===== src/rtl/cpu_trace_buffer.sv =====
// Commit-trace capture unit: records one entry per retired instruction, with a PC-match
// trigger, post-trigger depth, stop-when-full or ring mode, and a valid/ready drain port.
module cpu_trace_buffer #(
    parameter int PC_W      = 16,
    parameter int DATA_W    = 16,
    parameter int RADDR_W   = 3,
    parameter int DEPTH     = 32,
    parameter int CNT_W     = 16,
    parameter int POST_TRIG = 8
) (
    input  logic                                  clk,
    input  logic                                  rst,
    input  logic                                  en,
    input  logic                                  clr,
    input  logic                                  cfg_wrap,
    input  logic                                  trig_en,
    input  logic [PC_W-1:0]                       trig_pc,
    input  logic                                  commit_valid,
    input  logic [PC_W-1:0]                       commit_pc,
    input  logic                                  rf_we,
    input  logic [RADDR_W-1:0]                    rf_waddr,
    input  logic [DATA_W-1:0]                     rf_wdata,
    input  logic                                  dm_we,
    input  logic [DATA_W-1:0]                     dm_waddr,
    input  logic [DATA_W-1:0]                     dm_wdata,
    output logic                                  rd_valid,
    input  logic                                  rd_ready,
    output logic [CNT_W+PC_W+2+2*DATA_W-1:0]      rd_data,
    output logic [$clog2(DEPTH):0]                count,
    output logic [1:0]                            state,
    output logic                                  overflow,
    output logic                                  conflict
);

    localparam int REC_W = CNT_W + PC_W + 2 + 2 * DATA_W;
    localparam int AW    = $clog2(DEPTH);
    localparam int CW    = AW + 1;
    localparam int REM_W = (POST_TRIG > 0) ? $clog2(POST_TRIG + 1) : 1;

    typedef enum logic [1:0] {
        S_IDLE  = 2'b00,
        S_ARMED = 2'b01,
        S_POST  = 2'b10,
        S_DONE  = 2'b11
    } state_t;

    state_t              state_q, state_d;
    logic [AW-1:0]       wr_ptr, rd_ptr;
    logic [CW-1:0]       cnt;
    logic [CNT_W-1:0]    stamp;
    logic                wrap_q;
    logic [REM_W-1:0]    remaining;
    logic                ovf_q, conf_q;
    logic [REC_W-1:0]    mem [DEPTH];

    logic                capturing;
    logic                full;
    logic                last_slot;
    logic                wr_en;
    logic                trig_hit;
    logic                pop;
    logic [1:0]          rec_kind;
    logic [DATA_W-1:0]   rec_addr, rec_data;
    logic [REC_W-1:0]    rec;

    assign capturing = (state_q == S_ARMED) || (state_q == S_POST);
    assign full      = (cnt == CW'(DEPTH));
    assign last_slot = !wrap_q && (cnt == CW'(DEPTH - 1));
    assign wr_en     = capturing && commit_valid && (wrap_q || !full);
    assign trig_hit  = (state_q == S_ARMED) && trig_en && commit_valid && (commit_pc == trig_pc);

    // Read port: a record transfers on every clock where rd_valid and rd_ready are both high;
    // while rd_valid is high and rd_ready low, rd_data holds the same oldest record.
    assign pop = (state_q == S_DONE) && rd_valid && rd_ready && !clr;

    // An RF write wins over a simultaneous DM write; the collision is flagged separately.
    always_comb begin
        rec_kind = 2'b00;
        rec_addr = '0;
        rec_data = '0;
        if (rf_we) begin
            rec_kind = 2'b01;
            rec_addr = DATA_W'(rf_waddr);
            rec_data = rf_wdata;
        end else if (dm_we) begin
            rec_kind = 2'b10;
            rec_addr = dm_waddr;
            rec_data = dm_wdata;
        end
        rec = {stamp, commit_pc, rec_kind, rec_addr, rec_data};
    end

    always_ff @(posedge clk) begin
        if (rst) begin
            state_q <= S_IDLE;
        end else begin
            state_q <= state_d;
        end
    end

    always_comb begin
        state_d = state_q;
        case (state_q)
            S_IDLE: begin
                if (en) begin
                    state_d = S_ARMED;
                end
            end
            S_ARMED: begin
                if (!en || (wr_en && last_slot)) begin
                    state_d = S_DONE;
                end else if (trig_hit) begin
                    state_d = (POST_TRIG == 0) ? S_DONE : S_POST;
                end
            end
            S_POST: begin
                if (!en || (wr_en && (last_slot || remaining == REM_W'(1)))) begin
                    state_d = S_DONE;
                end
            end
            S_DONE: begin
                if (clr) begin
                    state_d = S_IDLE;
                end
            end
            default: state_d = S_IDLE;
        endcase
    end

    always_ff @(posedge clk) begin
        if (rst) begin
            wr_ptr    <= '0;
            rd_ptr    <= '0;
            cnt       <= '0;
            stamp     <= '0;
            wrap_q    <= 1'b0;
            remaining <= '0;
            ovf_q     <= 1'b0;
            conf_q    <= 1'b0;
        end else begin
            case (state_q)
                S_IDLE: begin
                    if (en) begin
                        wr_ptr <= '0;
                        rd_ptr <= '0;
                        cnt    <= '0;
                        stamp  <= '0;
                        ovf_q  <= 1'b0;
                        conf_q <= 1'b0;
                        wrap_q <= cfg_wrap;
                    end
                end
                S_ARMED, S_POST: begin
                    if (stamp != '1) begin
                        stamp <= stamp + 1'b1;
                    end
                    if (wr_en) begin
                        wr_ptr <= wr_ptr + 1'b1;
                        // Ring mode at capacity: the oldest entry is overwritten.
                        if (full) begin
                            rd_ptr <= rd_ptr + 1'b1;
                            ovf_q  <= 1'b1;
                        end else begin
                            cnt <= cnt + 1'b1;
                        end
                        if (rf_we && dm_we) begin
                            conf_q <= 1'b1;
                        end
                    end
                    if (trig_hit) begin
                        remaining <= REM_W'(POST_TRIG);
                    end else if ((state_q == S_POST) && wr_en) begin
                        remaining <= remaining - 1'b1;
                    end
                end
                S_DONE: begin
                    if (clr) begin
                        wr_ptr <= '0;
                        rd_ptr <= '0;
                        cnt    <= '0;
                    end else if (pop) begin
                        rd_ptr <= rd_ptr + 1'b1;
                        cnt    <= cnt - 1'b1;
                    end
                end
                default: ;
            endcase
        end
    end

    always_ff @(posedge clk) begin
        if (!rst && wr_en) begin
            mem[wr_ptr] <= rec;
        end
    end

    assign state    = state_q;
    assign count    = cnt;
    assign rd_valid = (state_q == S_DONE) && (cnt != '0);
    assign rd_data  = rd_valid ? mem[rd_ptr] : '0;
    assign overflow = ovf_q;
    assign conflict = conf_q;

endmodule

===== config.mk =====
export PLATFORM = ihp-sg13g2
export DESIGN_NAME = cpu_trace_buffer
export DESIGN_NICKNAME = d
export VERILOG_FILES = /design/src/rtl/cpu_trace_buffer.sv
export SDC_FILE = /design/constraint.sdc
export NUM_CORES = 2
export LEC_CHECK = 0
export BUFFER_PORTS_ARGS = -buffer_cell sg13g2_buf_2
export CAP_MARGIN = 20
export CORE_MARGIN = 20
export CORE_UTILIZATION = 35
export DETAILED_ROUTE_END_ITERATION = 7
export PLACE_DENSITY = 0.59
export SYNTH_ARGS = -nofsm -noshare
export SYNTH_HDL_FRONTEND = slang
export SYNTH_SLANG_ARGS = --single-unit
export TNS_END_PERCENT = 50

===== constraint.sdc =====
create_clock -name clk -period 1.8 [get_ports clk]
set_input_delay 0.18 -clock clk [delete_from_list [all_inputs] [get_ports clk]]
set_output_delay 0.18 -clock clk [all_outputs]
set_load 0.02 [all_outputs]

## Word-level counts from Yosys, hierarchy flattened

Memories as Yosys holds them, arrays and structs flattened. A register that Yosys moved wholly into a read port is not among the register bits.
Cells that the tools add are included.

| word-level totals | value |
|---|---|
| bits in registers | 41 |
| logic and storage cells | 117 |
| memories kept | 1 |
| bits of input ports | 93 |
| output and inout port bits | 77 |
| memory bits (writable) | 2112 |

Memory list:

| memory | depth | width | read ports | clocked after Yosys merged registers in | wr ports | RTL line | source |
|---|---|---|---|---|---|---|---|
| mem | 32 | 66 | 1 | 1 | 1 | 54 | `logic [REC_W-1:0] mem [DEPTH];` |

| operators by class | value |
|---|---|
| equal/unequal tests | 18 |
| $add $sub $neg | 6 |
| reductions and logical operators | 39 |
| multiplexer cells | 44 |

Operators with widths:

| kind | count |
|---|---|
| 16-bit two-way mux | 6 |
| 66-bit two-way mux | 1 |
| 5-bit two-way mux | 9 |
| 16-bit case mux with 2 select lines | 1 |
| 6-bit two-way mux | 5 |
| 5-bit case mux with 3 select lines | 2 |
| 4-bit AND reduction | 5 |
| 6-bit case mux with 3 select lines | 1 |
| 16-bit by 1-bit adder with 16-bit output (second input constant) | 1 |
| 16-bit equality test | 1 |
| 16-bit inequality test (second input constant) | 1 |
| 1-bit logical AND | 15 |
| 2-bit two-way mux | 7 |
| 2-bit inequality test (second input constant) | 7 |
| 5-bit by 1-bit adder with 5-bit output (second input constant) | 2 |
| 4-bit two-way mux | 2 |
| 2-bit case mux with 4 select lines | 1 |
| 1-bit two-way mux | 7 |
| 6-bit by 1-bit adder with 6-bit output (second input constant) | 1 |
| 6-bit by 5-bit equality test with 1-bit output (second input constant) | 1 |
| 6-bit equality test (second input constant) | 1 |
| 3-bit AND reduction | 2 |
| 6-bit nonzero test | 1 |
| 6-bit by 1-bit subtractor with 6-bit output (second input constant) | 1 |
| other kinds (14) | 26 |

## Depth between registers and ports, before layout

| depth | value |
|---|---|
| word-level depth | 10 |
| gate-level depth with buffers | 13 |
| gate-level depth less buffers | 6 |

## Least setup slack after synthesis

Ideal clock, no wire load.

| timing | value |
|---|---|
| path type | register to register |
| start | register state_q[1] (netlist: state[1]) |
| end | memory mem[0][49] (netlist bit) |
| required time | 1.682 ns |
| library setup time | 0.118 ns |
| buffers on the path | 8 |
| clock period less this slack | 1.615 ns |
| stages on the path, launching flop included | 14 |
| setup slack | 0.185 ns |
| arrival | 1.497 ns |
| cells stage by stage | dfrbpq_1 > buf_16 > xor2_1 > buf_4 > nand2b_2 > buf_4 > nor4_2 > buf_8 > buf_16 > nand3_1 > buf_4 > buf_16 > buf_16 > mux2_1 |

| between the ends | value |
|---|---|
| longest elaborated chain between the ends | 7 |
| elaborated cells between the ends (all ways) | 8 |
| those cells by class | 2 x eq/ne; 2 x mux; 4 x reduce/logical |

RTL lines:

| element | RTL line | source |
|---|---|---|
| from (decl) | 47 | `state_t state_q, state_d;` |
| from (signal assigned) | 97 | `state_q <= state_d;` |
| 2-bit by 1-bit equality test with 1-bit output / 2-bit equality test (equally long branches) | 66 | `assign capturing = (state_q == S_ARMED) \|\| (state_q == S_POST);` |
| 1-bit logical OR (*) | 66 |  |
| 1-bit logical AND (*) (2 in a row) | 69 | `assign wr_en = capturing && commit_valid && (wrap_q \|\| !full);` |
| 1-bit logical AND (*) | 192 | `if (!rst && wr_en) begin` |
| 1-bit two-way mux (*) | 192 |  |
| 1-bit two-way mux (implied by the code) (*) | 193 | `mem[wr_ptr] <= rec;` |
| to (decl) | 54 |  |

Mark *: on every way between the ends. The rest lies on a longest branch, timed or not.

==> impl_results.md <==
- FP Rows: 190
- CP max stage cell: a22oi_1
- Pin count of the biggest net entering global routing: 9
- Setup CP Type: reg -> out
- Port Buffers: between 150 and 200
- Final Cycle Share: 1.31
- Pwr Density: 490 nW/um2
- Routability Congestion: 0.500
- LEAKAGE: 19,400 nW
- Die height: approximately 760 um
- Commonest non-fill, non-tap cell in the layout: tiehi
- Minimum clock period: 2.36 ns
- Antenna violations before repair: 5
- Cells after synthesis: just under 8,000
- R2R Setup Slk: -0.05 ns
- Final antenna-violating net count: 0
- Die area: 583,000 um2
- Fill cells: 28,128
- Max Freq: 423 MHz
- Core area: 520,000 um2
- Area growth, synth to finish: 32.8%
- Final worst setup slack: -0.562 ns
- Fin. max-slew vios: 0
- #FFs+latches synth: 2,158
- Vias in the first global route: 72,076
- RSZ-0062 raised after global routing: true
- WL Metal2: 226,000 um
- Main flop type after synthesis: dfrbpq_1
- Routed vias/inst: 6.00
- Critical Path End Type: output port
- First-pass GRT wire length: 602,000 um
- Largest stage delay, worst path: around 0.37 ns
- DR iter-0 viols: around 3,300
- Post-synth top area share: 0.577
- Most frequent cells in the layout: 2,158 x tiehi, 2,151 x dfrbpq_1, 1,312 x o21ai_1
- First-pass DRT Iterations: 5
- Hold Crit Start: dm_waddr[13]
- Synth warn: 1
- Clock Sinks: approximately 2,200
- Worst path bufs/invs: 6
- Clk buf depth: 4
- Metal3 WL post-DR: 190,000 um
- Wire length per cell: 36.6 um
- TritonCTS clock tree: done
- Synth cell types: 37
- Failing checks: max-fanout violations, negative setup slack
- Total power: 0.119 W
- Largest delay share family, worst path: buffers and inverters
- Final HPWL DP: 320,000 um
- VDD IR max: 0.0299 V
- GRT Overall Usage: 0.0891
- Die Width: 764 um
- DRC viols: 0
- Crit path depth: 10
- Status: complete, but fails checks
- Setup crit start kind: flip-flop
- Data required, critical path: 1.62 ns
- Critical Path Fanout Max: 7
- Relative slew slack: 0.791
- Max-fanout violation count: 1
- Multi-input combinational cell area: ~67,000 um2
- Layout cell share with drive strength beyond 1: 0.168
- Final count of hold timing violations: 0
- CP arrival: 2.18 ns
- Num ports: 170
- Worst hold path class: in -> reg
- TNS Setup: -23.72 ns
- Root Driver: buf_16
- Synth top area cells: dfrbpq_1 58%, mux4_1 11%, mux2_1 9.8%
- Metal4 Wirelength: 8260 um
- Seq. cell area: 106,000 um2
- CTS buffer count: around 340
- Crit-path cells: buf_16 -> buf_8 -> buf_8 -> mux4_1 -> a22oi_1 -> nand2_1 -> buf_2 -> a22oi_1 -> inv_1 -> buf_2
- Initial Util: 0.353
- Post-synthesis sequential area ratio: 0.577
- WL final: 425,000 um
- Worst reg2reg path startpoint: count[2]
- Pin slew with the least headroom to its limit: between 0.5 and 0.6 ns
- N_taps: 0
- Number of max-cap violations: 0
- Dpl cells: 10,888
- Hold Crit Depth: 4
- Clock latency at the later pin of the worst-skew pair: 0.44 ns
- Register-to-Register Path Depth: 11
- H-tree depth: 6
- Area leader, netlist: dfrbpq_1
- Post-Layout Cell Count: ~12,000
- Final clock skew: 0.0202 ns
- Mapped Area: 183,000 um2
- Via Count: ~70,000
- Clock transition at path regs: 0.02 ns
- Final setup vio count: 108
- Final net count: 11,647
- Congestion Overflow GR: 0
- Mean post-synth cell area: 23.2 um2
==> state kept, by name, indices dropped and copies added, names as in the netlist, named ones only <==
| name | cells |
|---|---|
| conflict | 1 |
| count | 6 |
| mem | 2112 |
| overflow | 1 |
| rd_ptr | 5 |
| remaining | 4 |
| stamp | 16 |
| state | 2 |
| wr_ptr | 5 |
| wrap_q | 1 |
==> worst paths after layout <==
kind	endpoint
worst max-delay path	rd_data[25]
worst min-delay path	mem[17][29]
worst max register to register	mem[27][52]
worst min register to register	mem[31][31]
==> cells by family (layout without fill, tap and decap cells) <==
family,after synthesis,count (layout),share of synthesized area
AOI/OAI and AO/OA,1546,1546,0.0785
xor gates and xnor gates,22,22,0.00174
buffers and inverters,983,2533,0.0646
DFF,2158,2158,0.577
muxes,1524,1524,0.209
other,1,2169,0.0000396
and+or+nand+nor,1663,1663,0.0697
==> synthesized netlist by cell type (2+ instances only) <==
| cell | n |
|---|---|
| dfrbpq_1 | 2158 |
| nand2_1 | 1332 |
| o21ai_1 | 1312 |
| mux2_1 | 993 |
| mux4_1 | 531 |
| buf_1 | 393 |
| buf_4 | 241 |
| a22oi_1 | 177 |
| buf_2 | 159 |
| buf_8 | 104 |
| nor2_1 | 81 |
| or2_1 | 63 |
| inv_1 | 57 |
| a21oi_1 | 48 |
| nand3_1 | 38 |
| nor4_1 | 37 |
| nor2b_1 | 29 |
| buf_16 | 28 |
| nor3_1 | 18 |
| xor2_1 | 15 |
| nand2b_1 | 13 |
| and4_1 | 10 |
| nand4_1 | 10 |
| and2_1 | 8 |
| a221oi_1 | 7 |
| xnor2_1 | 7 |
| nand3b_1 | 6 |
| and3_1 | 5 |
| or3_1 | 4 |
| or4_1 | 4 |
| a21o_1 | 2 |
| nor4_2 | 2 |
==> power breakdown <==
group          internal [W]  switching, W
Sequential           0.0662      0.000310
Clock                0.0317        0.0156
Combinational       0.00252       0.00285
Total                 0.100        0.0188
==> layer usage <==
layer | GRT usage | vias to the layer above | share of wire
Metal1 | - | 35575 | -
Metal2 | 0.212 | 33033 | 0.53
Metal3 | 0.148 | 1056 | 0.45
Metal4 | 0.00161 | 10 | 0.019
Metal5 | 0 | - | 0.000080
==> worst min-delay path, stage by stage <==
cell and delay, ns:
buf_2 0.06, nand2_1 0.03, buf_2 0.15, o21ai_1 0.10
==> layout make-up <==
type / count / share of cell area
multi-input combinational: 4755 / 0.275
antenna: 11 / 0.000246
clock buffer: 393 / 0.0732
sequential: 2158 / 0.434
inverter: 58 / 0.00157
clock inverter: 2 / 0.0000447
tie: 2158 / 0.0643
timing repair buffer: 2080 / 0.151
==> what timing repair did <==
item                                    4_1_cts  5_1_grt
endpoints found under the setup margin      292     1589
hold endpoints to repair                    103        0
gates resized for setup                     369      931
pin swaps                                   109      125
hold buffers                                 31        0
setup buffers                                63      280
==> stage by stage <==
step	util	setup WS [ns]	instance area, um2	hold WS (ns)
after global placement	0.403	-0.414	210000	0.271
final	0.468	-0.562	243000	0.128
after floorplan	-	0.185	199000	0.262
after global routing	0.468	-0.804	243000	0.0247
after detailed placement	0.403	-0.483	210000	0.275
after CTS	0.446	-0.711	232000	0.00209
Note: power is estimated with default switching activity, not from simulation.
